==> config.mk <==
export PLATFORM = ihp-sg13g2
export DESIGN_NAME = fetch_sequencer_flat
export DESIGN_NICKNAME = d
export VERILOG_FILES = /design/src/rtl/fetch_sequencer_pkg.sv /design/src/rtl/fetch_sequencer_if.sv /design/src/rtl/fetch_fifo.sv /design/src/rtl/fetch_sequencer.sv /design/src/flat_wrapper.sv
export SDC_FILE = /design/constraint.sdc
export NUM_CORES = 1
export LEC_CHECK = 0
export BUFFER_PORTS_ARGS = -buffer_cell sg13g2_buf_1
export CORE_MARGIN = 24
export CORE_UTILIZATION = 46
export DETAILED_ROUTE_END_ITERATION = 10
export GPL_ROUTABILITY_DRIVEN = 0
export GPL_TIMING_DRIVEN = 0
export PLACE_DENSITY = 0.74
export SYNTH_ARGS = -nofsm -noshare
export SYNTH_HDL_FRONTEND = slang
export SYNTH_SLANG_ARGS = --single-unit
==> constraint.sdc <==
create_clock -name clk -period 1.7 [get_ports clk]
set_input_delay 0.51 -clock clk [delete_from_list [all_inputs] [get_ports clk]]
set_output_delay 0.51 -clock clk [all_outputs]
set_load 0.005 [all_outputs]
==> src/rtl/fetch_sequencer_pkg.sv <==
// rtl/fetch_sequencer_pkg.sv - shared types and constants for the fetch sequencer
//
// Purpose : FSM state encoding, datapath widths, PC increment, the NOP
//           encoding and the {pc, instr} entry carried by the fetch buffer.
// Ports   : none (package).

package fetch_sequencer_pkg;

   localparam int          INSTR_W  = 32;
   localparam int          PC_W     = 32;
   localparam logic [31:0] PC_INC   = 32'd4;
   localparam logic [31:0] NOP_WORD = 32'h6800_0000;

   typedef enum logic [1:0] {
      ST_IDLE  = 2'd0,
      ST_RUN   = 2'd1,
      ST_DRAIN = 2'd2
   } fetch_state_t;

   typedef struct packed {
      logic [PC_W-1:0]    pc;
      logic [INSTR_W-1:0] instr;
   } fetch_entry_t;

   // Branch targets are byte addresses; instructions are word aligned.
   function automatic logic [PC_W-1:0] align_pc(input logic [PC_W-1:0] addr);
      return {addr[PC_W-1:2], 2'b00};
   endfunction

endpackage

==> src/rtl/fetch_sequencer_if.sv <==
// rtl/fetch_sequencer_if.sv - control, instruction memory and decode-side bundle
//
// Purpose : groups every fetch sequencer signal other than clk/rst.
// Ports   : master = the sequencer (drives imem_addr, out_*, busy);
//           slave  = its environment (drives start, halt_req, branch_*,
//           imem_data, out_ready).

interface fetch_sequencer_if;
   import fetch_sequencer_pkg::*;

   logic               start;
   logic               halt_req;
   logic               branch_taken;
   logic [PC_W-1:0]    branch_pc;
   logic [PC_W-1:0]    imem_addr;
   logic [INSTR_W-1:0] imem_data;
   logic               out_valid;
   logic               out_ready;
   logic [INSTR_W-1:0] out_instr;
   logic [PC_W-1:0]    out_pc;
   logic               busy;

   modport master (
      input  start, halt_req, branch_taken, branch_pc, imem_data, out_ready,
      output imem_addr, out_valid, out_instr, out_pc, busy
   );

   modport slave (
      output start, halt_req, branch_taken, branch_pc, imem_data, out_ready,
      input  imem_addr, out_valid, out_instr, out_pc, busy
   );

endinterface

==> src/rtl/fetch_fifo.sv <==
// rtl/fetch_fifo.sv - instruction buffer holding {pc, instr} entries
//
// Purpose : circular buffer of DEPTH entries (power of two) with flush.
// Ports   : clk, rst    - clock, asynchronous active-high reset
//           push, din   - write din when not full (or when popping)
//           pop, dout   - discard head; dout always shows the head slot
//           flush       - empty the buffer, overrides push and pop
//           full, empty, count - occupancy

module fetch_fifo
   import fetch_sequencer_pkg::*;
#(
   parameter int DEPTH = 2
) (
   input  logic                     clk,
   input  logic                     rst,
   input  logic                     push,
   input  logic                     pop,
   input  logic                     flush,
   input  fetch_entry_t             din,
   output fetch_entry_t             dout,
   output logic                     full,
   output logic                     empty,
   output logic [$clog2(DEPTH):0]   count
);

   localparam int PTR_W = $clog2(DEPTH);
   localparam int CNT_W = PTR_W + 1;

   fetch_entry_t     mem [DEPTH];
   logic [PTR_W-1:0] rd_ptr;
   logic [PTR_W-1:0] wr_ptr;
   logic             do_push;
   logic             do_pop;

   assign full  = (count == CNT_W'(DEPTH));
   assign empty = (count == '0);

   // A full buffer may still accept a write when the head leaves this cycle.
   assign do_push = push & ~flush & (~full | (pop & ~empty));
   assign do_pop  = pop  & ~flush & ~empty;

   always_ff @(posedge clk or posedge rst) begin
      if (rst) begin
         rd_ptr <= '0;
         wr_ptr <= '0;
         count  <= '0;
      end else if (flush) begin
         rd_ptr <= '0;
         wr_ptr <= '0;
         count  <= '0;
      end else begin
         if (do_push) wr_ptr <= wr_ptr + PTR_W'(1);
         if (do_pop)  rd_ptr <= rd_ptr + PTR_W'(1);
         case ({do_push, do_pop})
            2'b10:   count <= count + CNT_W'(1);
            2'b01:   count <= count - CNT_W'(1);
            default: count <= count;
         endcase
      end
   end

   // Payload storage needs no reset: occupancy alone says what is valid.
   always_ff @(posedge clk) begin
      if (do_push) mem[wr_ptr] <= din;
   end

   assign dout = mem[rd_ptr];

endmodule

==> src/rtl/fetch_sequencer.sv <==
// rtl/fetch_sequencer.sv - instruction fetch sequencer top
//
// Purpose : walks the PC through instruction memory, buffering fetched
//           words for the decode stage; supports start, halt with drain,
//           and branch redirect with buffer flush.
// Ports   : clk - clock; rst - asynchronous active-high reset
//           bus - fetch_sequencer_if.master (control inputs, imem
//                 address/data, decode-side valid/ready/instr/pc, busy)

module fetch_sequencer
   import fetch_sequencer_pkg::*;
#(
   parameter logic [31:0] BOOT_PC   = 32'h0000_0000,
   parameter int          BUF_DEPTH = 2
) (
   input  logic               clk,
   input  logic               rst,
   fetch_sequencer_if.master  bus
);

   localparam int CNT_W = $clog2(BUF_DEPTH) + 1;

   fetch_state_t     state;
   fetch_state_t     state_next;
   logic [PC_W-1:0]  pc;
   logic [PC_W-1:0]  pc_next;

   logic             push;
   logic             pop;
   logic             flush;
   fetch_entry_t     push_entry;
   fetch_entry_t     head;
   logic             fifo_full;
   logic             fifo_empty;
   logic [CNT_W-1:0] fifo_count;

   // A transfer to decode happens whenever the head is valid and accepted.
   assign pop = ~fifo_empty & bus.out_ready;

   always_ff @(posedge clk or posedge rst) begin
      if (rst) begin
         state <= ST_IDLE;
         pc    <= BOOT_PC;
      end else begin
         state <= state_next;
         pc    <= pc_next;
      end
   end

   always_comb begin
      state_next       = state;
      pc_next          = pc;
      push             = 1'b0;
      flush            = 1'b0;
      push_entry.pc    = pc;
      push_entry.instr = bus.imem_data;

      case (state)
         ST_IDLE: begin
            // start wins over a simultaneous halt_req; branches are ignored.
            if (bus.start) begin
               state_next = ST_RUN;
               pc_next    = BOOT_PC;
            end
         end

         ST_RUN: begin
            if (bus.branch_taken) begin
               flush   = 1'b1;
               pc_next = align_pc(bus.branch_pc);
            end else if (bus.halt_req) begin
               state_next = ST_DRAIN;
            end else if (~fifo_full | pop) begin
               push    = 1'b1;
               pc_next = pc + PC_INC;
            end
            // Otherwise stalled: PC, and hence imem_addr, hold.
         end

         ST_DRAIN: begin
            if (bus.branch_taken) begin
               flush      = 1'b1;
               pc_next    = align_pc(bus.branch_pc);
               state_next = ST_RUN;
            end else if ((fifo_count == '0) ||
                         ((fifo_count == CNT_W'(1)) && pop)) begin
               state_next = ST_IDLE;
            end
         end

         default: begin
            state_next = ST_IDLE;
         end
      endcase
   end

   fetch_fifo #(
      .DEPTH (BUF_DEPTH)
   ) u_fifo (
      .clk   (clk),
      .rst   (rst),
      .push  (push),
      .pop   (pop),
      .flush (flush),
      .din   (push_entry),
      .dout  (head),
      .full  (fifo_full),
      .empty (fifo_empty),
      .count (fifo_count)
   );

   assign bus.imem_addr = pc;
   assign bus.out_valid = ~fifo_empty;
   assign bus.out_instr = fifo_empty ? '0 : head.instr;
   assign bus.out_pc    = fifo_empty ? '0 : head.pc;
   assign bus.busy      = (state != ST_IDLE);

endmodule

==> src/flat_wrapper.sv <==
// flat-port wrapper written by rule: the top's interface ports become plain ports
module fetch_sequencer_flat import fetch_sequencer_pkg::*;
#(
   parameter logic [31:0] BOOT_PC   = 32'h0000_0000,
   parameter int          BUF_DEPTH = 2
)
  (clk, rst, bus_start, bus_halt_req, bus_branch_taken, bus_branch_pc, bus_imem_data, bus_out_ready, bus_imem_addr, bus_out_valid, bus_out_instr, bus_out_pc, bus_busy);
  fetch_sequencer_if bus_i ();
  input  logic clk;
  input  logic rst;
  input wire logic [$bits(bus_i.start)-1:0] bus_start;
  input wire logic [$bits(bus_i.halt_req)-1:0] bus_halt_req;
  input wire logic [$bits(bus_i.branch_taken)-1:0] bus_branch_taken;
  input wire logic [$bits(bus_i.branch_pc)-1:0] bus_branch_pc;
  input wire logic [$bits(bus_i.imem_data)-1:0] bus_imem_data;
  input wire logic [$bits(bus_i.out_ready)-1:0] bus_out_ready;
  output wire logic [$bits(bus_i.imem_addr)-1:0] bus_imem_addr;
  output wire logic [$bits(bus_i.out_valid)-1:0] bus_out_valid;
  output wire logic [$bits(bus_i.out_instr)-1:0] bus_out_instr;
  output wire logic [$bits(bus_i.out_pc)-1:0] bus_out_pc;
  output wire logic [$bits(bus_i.busy)-1:0] bus_busy;
  assign bus_i.start = bus_start;
  assign bus_i.halt_req = bus_halt_req;
  assign bus_i.branch_taken = bus_branch_taken;
  assign bus_i.branch_pc = bus_branch_pc;
  assign bus_i.imem_data = bus_imem_data;
  assign bus_i.out_ready = bus_out_ready;
  assign bus_imem_addr = bus_i.imem_addr;
  assign bus_out_valid = bus_i.out_valid;
  assign bus_out_instr = bus_i.out_instr;
  assign bus_out_pc = bus_i.out_pc;
  assign bus_busy = bus_i.busy;
  fetch_sequencer #(.BOOT_PC(BOOT_PC), .BUF_DEPTH(BUF_DEPTH)) u_core (.clk(clk), .rst(rst), .bus(bus_i));
endmodule
==> results of run 1 <==
## power breakdown
group / internal (mW) / switching, mW
clock: 2.79 / 1.25
combinational: 2.51 / 2.00
sequential: 7.29 / 0.684
## registers in the layout, indices dropped and copies added (netlist names)
| signal | count |
|---|---|
| u_core.u_fifo.wr_ptr | 1 |
| u_core.state | 2 |
| u_core.u_fifo.mem | 124 |
| u_core.u_fifo.count | 2 |
| u_core.bus.imem_addr | 30 |
| u_core.u_fifo.rd_ptr | 1 |
## through the flow
step | setup TNS, ns | cells | hold slack [ns]
finish | 0 | 1211 | 0.315
global route | -1.38 | 1211 | 0.314
CTS | 0 | 1205 | 0.312
detailed placement | -35.32 | 1152 | 0.310
global placement | -13.77 | 1092 | 0.308
floorplan | 0 | 932 | 0.298
## how the worst max path moves through the flow
stage          slack, ns                  endpoint  cells after the start              startpoint
2_1_floorplan       0.16  u_core.u_fifo.mem[1][42]                      8        bus_branch_taken
3_3_place_gp       -0.12  u_core.u_fifo.mem[1][49]                      8        bus_branch_taken
3_5_place_dp       -0.31  u_core.u_fifo.mem[1][49]                      9        bus_branch_taken
4_1_cts          0.00009             bus_out_pc[7]                      7  u_core.u_fifo.count[0]
5_1_grt            -0.06         bus_out_instr[20]                      6    u_core.u_fifo.rd_ptr
6_report            0.04         bus_out_instr[11]                      7    u_core.u_fifo.rd_ptr
## worst max-delay path, delay by kind of cell, from the launching register on
family,cells,cell delay (ns)
compound gates,1,0.07
simple gates,1,0.06
flops,1,0.23
buf+inv,5,0.41
## cells in the mapped netlist (all sizes together) (3+ instances only)
cell	instances
a22oi	26
nor4	6
a21o	5
mux2	126
nor3	9
nor2	31
nand2b	65
nand2	82
o21ai	45
and2	12
nand3	23
nor2b	10
dfrbpq	160
inv	13
nand4	18
buf	79
and3	5
xnor2	3
a21oi	80
## cells by family (layout without fill, tap and decap cells)
family / Yosys count / after routing
AO/OA/AOI/OAI: 158 / 158
flip-flops: 160 / 160
AND/OR/NAND/NOR: 265 / 265
other: 2 / 128
multiplexers: 126 / 126
XOR/XNOR: 3 / 3
buffers and inverters: 92 / 371
## final cells by class
class                   instances  area [µm²]  share of cell area (%)
plain buffers                  78        1060                    5.26
clock buffers                  49        1500                    7.44
inverters                      13        70.8                   0.350
multi-input cells             552        6470                    32.0
flip-flops and latches        160        7840                    38.8
tie cells                     128         929                    4.60
repair buffers                231        2330                    11.5
## routing by layer
layer	share of wire [%]	wire length [µm]
Metal2	51	18700
Metal3	44	16300
Metal4	4.2	1540
Metal5	0.096	35
## repair_timing
item | in CTS | in global routing
setup buffers | 5 | 6
gates resized for setup | 134 | 120
setup endpoints to repair | 150 | 179
pin swaps | 5 | 15
hold endpoints to repair | 0 | 0
==> impl_metrics.csv, run 1 <==
group,metric,value,unit
setup_path,reg2reg_from,"u_core.state[0]",
setup_path,cp-start-kind,"flip-flop",
logic_synthesis,synth_top_area_cell,"dfrbpq_1",
logic_synthesis,yosys_warnings,1,
setup_path,crit_chain,"buf_8 > buf_16 > buf_16 > buf_16 > nand2_2 > a21oi_2 > buf_2",
logic_synthesis,syn_inst,806,
job,drv_cap,0,
floorplanning,die_area,51800,µm²
worst_hold_path,min_path_type,"flip-flop to flip-flop",
placement,port_buffers,160,
floorplanning,placementRows,46,
clock_network,path_clk_slew,0.02,ns
worst_hold_path,whs_path_depth,1,
logic_synthesis,seq_area_frac_synth,52.8,%
timing,finClkSkew,0.00691,ns
route,drt_pass1_iterations,4,
timing,tightestPinTransition,0.272,ns
setup_path,end_kind,"primary output",
final_layout,final_cell_mix,"162 x buf_1, 157 x dfrbpq_1, 124 x mux2_1, 124 x tiehi, 87 x buf_2",
setup_path,cp.arrival,1.15,ns
setup_path,worstReg2RegEnd,"u_core.u_fifo.mem[0][28]",
timing,drv_fanout,1,
clock_network,cts_tree,"done",
logic_synthesis,synth-simple-area-share,15.6,%
final_layout,areaGrowthSynthToFinish,36.2,%
logic_synthesis,synth_top_area_share,52.8,%
final_layout,final_area,20200,µm²
floorplanning,start_util,47.5,%
logic_synthesis,synth_comb_area_leader,"simple AND/OR/NAND/NOR gates",
logic_synthesis,synth_cell_types,30,
status,outcome,"complete, but fails checks",
placement,pre_cts_ws,-0.313,ns
route,viasPerCell,5.84,
final_layout,diodes,0,
setup_path,worstPathRequired,1.19,ns
logic_synthesis,synth_mux_area_share,15.4,%
logic_synthesis,synth-seq-cells,160,
global_route,antenna_found_initial,0,
final_layout,final_common_cell,"buf_1",
global_route,metal2_usage,22.2,%
timing,slew_viol_final,0,
setup_path,critPathMostFrequentCell,"buf_16",
setup_path,cpPeakStageDelay,0.23,ns
floorplanning,die_x,228,µm
floorplanning,io_pins,168,
pwr,ir_drop,9.57,mV
global_route,overflow,0,
clock_network,cts.sinks,160,
route,drt_iter0_markers,329,
logic_synthesis,synth_xor_area_share,0.293,%
route,postRouteAntennaNets,0,
placement,placement.cell_area,17400,µm²
global_route,grt_pass1_vias,7329,
pwr,power.total,16.5,mW
route,routedWlPerCell,30.2,µm
floorplanning,taps,0,
timing,relSlewSlack,89.2,%
clock_network,cts_buffer_depth,3,
route,drc_errors,0,
worst_hold_path,min_from,"u_core.u_fifo.mem[1][39]",
floorplanning,core_area,31200,µm²
timing,fmax,604,MHz
logic_synthesis,synth_area_leaders,"dfrbpq_1 53%, mux2_1 15%, a21oi_1 4.9%",
worst_hold_path,holdPathEnd,"u_core.u_fifo.mem[1][39]",
timing,hold_violations,0,
clock_network,root_buffer,"buf_8",
setup_path,critPathKind,"flip-flop to primary output",
global_route,grt-busiest-layer,"Metal2",
setup_path,reg2reg_depth,12,
global_route,grt_max_degree,17,
logic_synthesis,synth_area_per_cell,18.4,µm²
pwr,leakage,854,nW
final_layout,finish.utilization,64.7,%
global_route,track_usage,9.17,%
clock_network,clkLatencyLatePin,0.37,ns
global_route,grt_pass1_wl,53500,µm
clock_network,cts.htree.levels,5,
clock_network,holdBufCountCts,0,
setup_path,reg2reg_slack,0.11,ns
floorplanning,fp.dieH,228,µm
timing,setup_slack,0.0430,ns
timing,fin_crit,1.66,ns
setup_path,cp_max_fo,8,
route,vias,7074,
setup_path,critical-path-slowest-cell,"dfrbpq_2",
timing,rsz0062_at_grt,"yes",
final_layout,fill_cells,1479,
global_route,groute.layer.metal4.usage,0.382,%
timing,setup_violations,0,
global_route,grt_use_metal3,14.9,%
final_layout,fin_nets,1283,
timing,period_share,97.5,%
route,routed_wirelength,36600,µm
clock_network,cts_buffers,49,
logic_synthesis,synth_ff_type,"dfrbpq_1",
placement,hpwl,27300,µm
logic_synthesis,synth_compound_area_share,10.2,%
final_layout,drive_gt1_share,22.4,%
logic_synthesis,syn_area,14800,µm²
pwr,powerDensity,818,nW/µm²
status,failed_checks,"max-fanout violations",
No activity file was read; power rests on OpenSTA's default activity.
==> run 2, diff against run 1 <==
SYNTH_HIERARCHICAL = 1   (was unset)
==> impl_metrics.csv, run 2 <==
group,metric,value,unit
status,outcome,"complete, but fails checks",
status,failed_checks,"max-fanout violations, negative setup slack",
floorplanning,die_x,231,µm
placement,port_buffers,162,
pwr,ir_drop,13.2,mV
global_route,grt_pass1_vias,7204,
route,dr_wl_metal3,16900,µm
logic_synthesis,yosys_warnings,5,
floorplanning,taps,0,
timing,fin_crit,1.76,ns
timing,tns,-0.446,ns
timing,relSlewSlack,86.0,%
floorplanning,io_pins,168,
floorplanning,placementRows,47,
route,drc_errors,0,
route,postRouteAntennaNets,0,
global_route,track_usage,8.99,%
pwr,power_frac_clock,21.7,%
timing,finClkSkew,0.00542,ns
pwr,p_sw_share,23.7,%
final_layout,largest_reg_flops,128,
timing,hold_violations,0,
final_layout,seq_area,8040,µm²
setup_path,crit_chain,"buf_8 > buf_16 > buf_16 > buf_4 > mux2_1 > nor2b_2 > buf_2",
logic_synthesis,ys_top_cells_by_count,"192 x mux2_1, 164 x dfrbpq_1, 73 x nor2b_1",
setup_path,reg2reg_from,"u_core/u_fifo/count[1]",
clock_network,cts_buffer_depth,3,
pwr,powerDensity,849,nW/µm²
final_layout,final_cell_mix,"192 x mux2_1, 183 x buf_1, 159 x dfrbpq_1, 128 x tiehi, 76 x buf_2",
pwr,p_int,14.3,mW
route,drt_pass1_iterations,5,
setup_path,cp_max_fo,6,
final_layout,top_register,"u_core/u_fifo/mem",
setup_path,critPathKind,"flip-flop to primary output",
worst_hold_path,min_from,"u_core/u_fifo/mem[0][39]",
route,wl_metal2,19500,µm
logic_synthesis,yosysMostFrequentCell,"mux2_1",
route,metal4WireLength,1440,µm
setup_path,cpPeakStageDelay,0.19,ns
global_route,grt_max_degree,17,
final_layout,final_common_cell,"mux2_1",
route,routedWlPerCell,31.6,µm
floorplanning,die_area,53300,µm²
clock_network,path_clk_slew,0.03,ns
floorplanning,core_area,32400,µm²
setup_path,worstPathRequired,1.19,ns
global_route,grt_pass1_wl,54600,µm
timing,setup_slack,-0.0565,ns
pwr,power_switching,4.45,mW
setup_path,critical-path-slowest-cell,"dfrbpq_2",
final_layout,fin_nets,1265,
global_route,overflow,0,
timing,period_share,103,%
worst_hold_path,min_path_type,"flip-flop to flip-flop",
logic_synthesis,synth_ff_type,"dfrbpq_1",
timing,tightestPinTransition,0.351,ns
route,vias,7028,
pwr,comb_power_share,34.2,%
timing,slew_viol_final,0,
placement,hpwl,27900,µm
logic_synthesis,synth_area_per_cell,20.9,µm²
logic_synthesis,synth_top_area_cell,"dfrbpq_1",
clock_network,cts_tree,"done",
timing,setup_violations,21,
logic_synthesis,synth_cell_types,33,
timing,fmax,569,MHz
floorplanning,fp.dieH,231,µm
pwr,leakage,866,nW
logic_synthesis,syn_inst,736,
placement,dp.cells,1093,
logic_synthesis,synth_area_leaders,"dfrbpq_1 52%, mux2_1 23%, nor2b_1 4.3%",
timing,drv_fanout,1,
route,drt_iter0_markers,474,
final_layout,layout.cells.non_filler,1197,
setup_path,worstSetupStartpoint,"u_core/u_fifo/rd_ptr",
setup_path,end_kind,"primary output",
clock_network,clkLatencyLatePin,0.37,ns
final_layout,drive_gt1_share,21.7,%
timing,rsz0062_at_grt,"yes",
setup_path,critPathMostFrequentCell,"buf_16",
clock_network,cts.sinks,164,
timing,holdWs,0.314,ns
job,drv_cap,0,
global_route,antenna_found_initial,0,
clock_network,root_buffer,"buf_8",
setup_path,cp-start-kind,"flip-flop",
pwr,seqPwrFrac,44.1,%
final_layout,multiInputGateArea,6630,µm²
floorplanning,start_util,47.5,%
route,viasPerCell,5.87,
final_layout,areaGrowthSynthToFinish,43.9,%
logic_synthesis,synth_top_area_share,52.2,%
logic_synthesis,synth-seq-cells,164,
pwr,power.total,18.8,mW
final_layout,diodes,0,
clock_network,cts_buffers,49,
clock_network,cts.htree.levels,5,
logic_synthesis,seq_area_frac_synth,52.2,%
setup_path,cp.arrival,1.25,ns
logic_synthesis,syn_area,15400,µm²
route,routed_wirelength,37900,µm
final_layout,fill_cells,1414,
run 2: changes by cell type after synthesis, sizes merged, moves of 4 or more:
cell / delta
buf: -24
nand3: -5
a21o: +4
dfrbpq: +4
a21oi: -64
nand2: -67
nor2b: +64
mux2: +66
o21ai: +5
nand2b: -58
run 2: area by class of cell:
type	count	share of cell area, %
Sequential cell	164	36.3
Clock buffer	49	6.80
Inverter	13	0.353
Clock inverter	4	0.0984
Buffer	45	5.43
Tie cell	134	4.39
Timing Repair Buffer	286	16.7
Multi-Input combinational cell	502	29.9
run 2: worst paths after layout:
kind	endpoint	slack (ns)	cells after the start
max	bus_out_instr[0]	-0.06	7
min reg2reg	u_core/u_fifo/mem[0][39]	0.31	1
min	u_core/u_fifo/mem[0][39]	0.31	1
max in group asynchronous	u_core/bus.imem_addr[26]	0.74	4
min in group asynchronous	u_core/u_fifo/rd_ptr	0.45	2
max reg2reg	u_core/u_fifo/mem[1][8]	0.01	16
run 2: what timing repair did:
item | in CTS | in global routing
hold buffers | 0 | 0
setup buffers | 37 | 34
endpoints found under the setup margin | 206 | 222
pin swaps | 7 | 5
gates resized for setup | 224 | 93
run 2: power by group through the flow:
stage	combinational, mW	clock, mW	sequential [mW]
5_1_grt	6.86	4.29	8.43
3_5_place_dp	4.65	0	8.29
3_3_place_gp	4.20	0	8.39
6_report	6.42	4.08	8.29
4_1_cts	5.94	4.11	8.26
2_1_floorplan	3.08	0	8.14
run 2: layer usage:
| layer | vias to the layer above | GRT usage (%) | share of wire, % |
|---|---|---|---|
| Metal1 | 3553 | - | - |
| Metal2 | 3239 | 22.0 | 51 |
| Metal3 | 236 | 14.6 | 45 |
| Metal4 | 0 | 0.137 | 3.8 |
| Metal5 | - | 0 | 0 |
run 2: critical path, delay by kind of cell (launching register included):
family	cells	cell delay, ns
buf+inv	5	0.41
flops	1	0.19
mux	1	0.17
simple gates	1	0.09
run 2: cells by family (layout without fill, tap and decap cells):
family | after synthesis | in the layout | synth area share (%)
AOI/OAI and AO/OA | 104 | 104 | 6.71
and+or+nand+nor | 205 | 205 | 12.4
xor gates and xnor gates | 1 | 1 | 0.0944
other | 2 | 134 | 0.0944
muxes | 192 | 192 | 22.7
DFF | 164 | 164 | 52.2
buffers and inverters | 68 | 397 | 5.77
run 2: stage by stage:
stage / worst slack, ns / area, µm² / utilization [%]
2_1_floorplan: -0.224 / 16500 / -
3_3_place_gp: -0.498 / 17700 / 54.5
3_5_place_dp: -1.56 / 18100 / 55.9
4_1_cts: -0.107 / 21500 / 66.3
5_1_grt: -0.131 / 22100 / 68.3
6_report: -0.0565 / 22100 / 68.3
==> run 3, diff against run 2 <==
clock period = 1.9 ns   (was 1.7 ns; I/O delays follow)
==> impl_metrics.csv, run 3 (synthesis results as in run 2) <==
group,metric,value,unit
status,outcome,"complete, but fails checks",
status,failed_checks,"max-fanout violations",
setup_path,critical-path-slowest-cell,"mux2_1",
route,viasPerCell,5.80,
floorplanning,placementRows,47,
global_route,grt_max_degree,17,
floorplanning,core_area,32400,µm²
floorplanning,fp.dieH,231,µm
global_route,grt_pass1_wl,53700,µm
route,drt_iter0_markers,375,
clock_network,cts_buffer_depth,3,
timing,finClkSkew,0.00904,ns
pwr,leakage,904,nW
setup_path,reg2reg_depth,16,
final_layout,fin_nets,1240,
route,drc_errors,0,
timing,setup_slack,0.0724,ns
clock_network,cts_buffers,49,
floorplanning,io_pins,168,
timing,slew_viol_final,0,
final_layout,areaGrowthSynthToFinish,34.6,%
timing,fmax,547,MHz
final_layout,largest_reg_flops,128,
placement,hpwl,28000,µm
setup_path,cp-start-kind,"input port",
pwr,powerDensity,762,nW/µm²
route,routedWlPerCell,31.0,µm
setup_path,end_kind,"flip-flop",
setup_path,worstSetupPathDepth,16,
final_layout,fill_cells,1561,
route,vias,6801,
clock_network,path_clk_slew,0.03,ns
worst_hold_path,whs_path_depth,1,
setup_path,reg2reg_from,"u_core/u_fifo/count[0]",
setup_path,critPathKind,"input port to flip-flop",
floorplanning,taps,0,
timing,drv_fanout,1,
global_route,overflow,0,
timing,fin_crit,1.83,ns
placement,port_buffers,162,
setup_path,crit_path_end,"u_core/u_fifo/mem[0][22]",
setup_path,worstReg2RegEnd,"u_core/u_fifo/mem[0][22]",
placement,pre_cts_ws,-1.45,ns
timing,tightestPinTransition,0.447,ns
setup_path,cp_top_family,"buffers and inverters",
clock_network,cts.sinks,164,
floorplanning,die_area,53300,µm²
setup_path,worstSetupStartpoint,"bus_branch_taken",
job,drv_cap,0,
final_layout,finish.utilization,63.9,%
setup_path,cp_max_fo,8,
setup_path,cp.arrival,2.07,ns
final_layout,final_cell_mix,"234 x buf_1, 192 x mux2_1, 161 x dfrbpq_1, 128 x tiehi, 65 x nor2b_1",
setup_path,worstPathRequired,2.15,ns
clock_network,root_buffer,"buf_8",
clock_network,clkLatencyLatePin,0.37,ns
timing,period_share,96.2,%
pwr,power.total,15.8,mW
final_layout,diodes,0,
worst_hold_path,min_path_type,"flip-flop to flip-flop",
timing,hold_violations,0,
global_route,track_usage,8.85,%
final_layout,top_register,"u_core/u_fifo/mem",
timing,setup_violations,0,
setup_path,critPathMostFrequentCell,"buf_16",
final_layout,final_common_cell,"buf_1",
global_route,grt_pass1_vias,7159,
global_route,antenna_found_initial,0,
setup_path,cpPeakStageDelay,0.16,ns
final_layout,drive_gt1_share,12.3,%
setup_path,reg2reg_slack,0.08,ns
clock_network,cts.htree.levels,5,
timing,relSlewSlack,82.2,%
setup_path,crit_chain,"buf_16 > buf_2 > nor2b_1 > a221oi_1 > buf_2 > o21ai_1 > buf_2 > buf_16 > nor2_2 > and3_1 > buf_8 > buf_16 > buf_16 > buf_16 > buf_16 > mux2_1",
final_layout,layout.cells.non_filler,1172,
clock_network,holdBufCountCts,0,
pwr,ir_drop,15.6,mV
setup_path,critPathBufInv,10,
clock_network,cts_tree,"done",
route,routed_wirelength,36300,µm
floorplanning,start_util,47.5,%
floorplanning,die_x,231,µm
route,drt_pass1_iterations,4,
placement,dp.cells,1094,
route,postRouteAntennaNets,0,
timing,rsz0062_at_grt,"yes",
-- run 3: cell count changes in the layout (fill, tap and decap cells not counted), sizes merged --
cell | before | now
buf | 380 | 355
-- run 3: routing by layer --
metal	vias to the layer above	GRT usage [%]	wire length (µm)
Metal1	3494	-	-
Metal5	-	0	0
Metal3	218	14.7	16700
Metal4	0	0.105	1350
Metal2	3089	21.3	18200
-- run 3: worst min-delay path by stage --
stage	startpoint	to	slack [ns]
3_5_place_dp	u_core/u_fifo/mem[0][53]	u_core/u_fifo/mem[0][53]	0.31
2_1_floorplan	u_core/u_fifo/mem[0][28]	u_core/u_fifo/mem[0][28]	0.30
6_report	u_core/u_fifo/mem[0][54]	u_core/u_fifo/mem[0][54]	0.32
3_3_place_gp	u_core/u_fifo/mem[0][25]	u_core/u_fifo/mem[0][25]	0.31
5_1_grt	u_core/u_fifo/mem[0][60]	u_core/u_fifo/mem[0][60]	0.32
4_1_cts	u_core/u_fifo/mem[1][5]	u_core/u_fifo/mem[1][5]	0.32
-- run 3: through the flow --
stage               TNS [ns]  hold slack (ns)  area (µm²)
floorplan              -9.34            0.299       16500
global placement      -41.64            0.307       17700
detailed placement   -166.99            0.309       18100
CTS                        0            0.318       20400
global route          -0.235            0.321       20700
finish                     0            0.315       20700
-- run 3: timing repair --
item / in CTS / in global routing
setup buffers: 26 / 9
resized for setup: 102 / 35
pin swaps: 6 / 6
endpoints found under the setup margin: 194 / 182
-- run 3: final cells by class --
type,count,area [µm²],share of cell area [%]
Buffer,51,1020,4.91
Timing Repair Buffer,255,2590,12.5
Tie cell,134,973,4.70
Clock inverter,4,21.8,0.105
Multi-Input combinational cell,502,6490,31.3
Clock buffer,49,1500,7.26
Inverter,13,78.0,0.377
Sequential cell,164,8040,38.8
-- run 3: where the power goes --
| part | internal (mW) | switching (mW) |
|---|---|---|
| clock network | 2.50 | 1.16 |
| registers | 6.74 | 0.640 |
| logic | 2.78 | 1.95 |
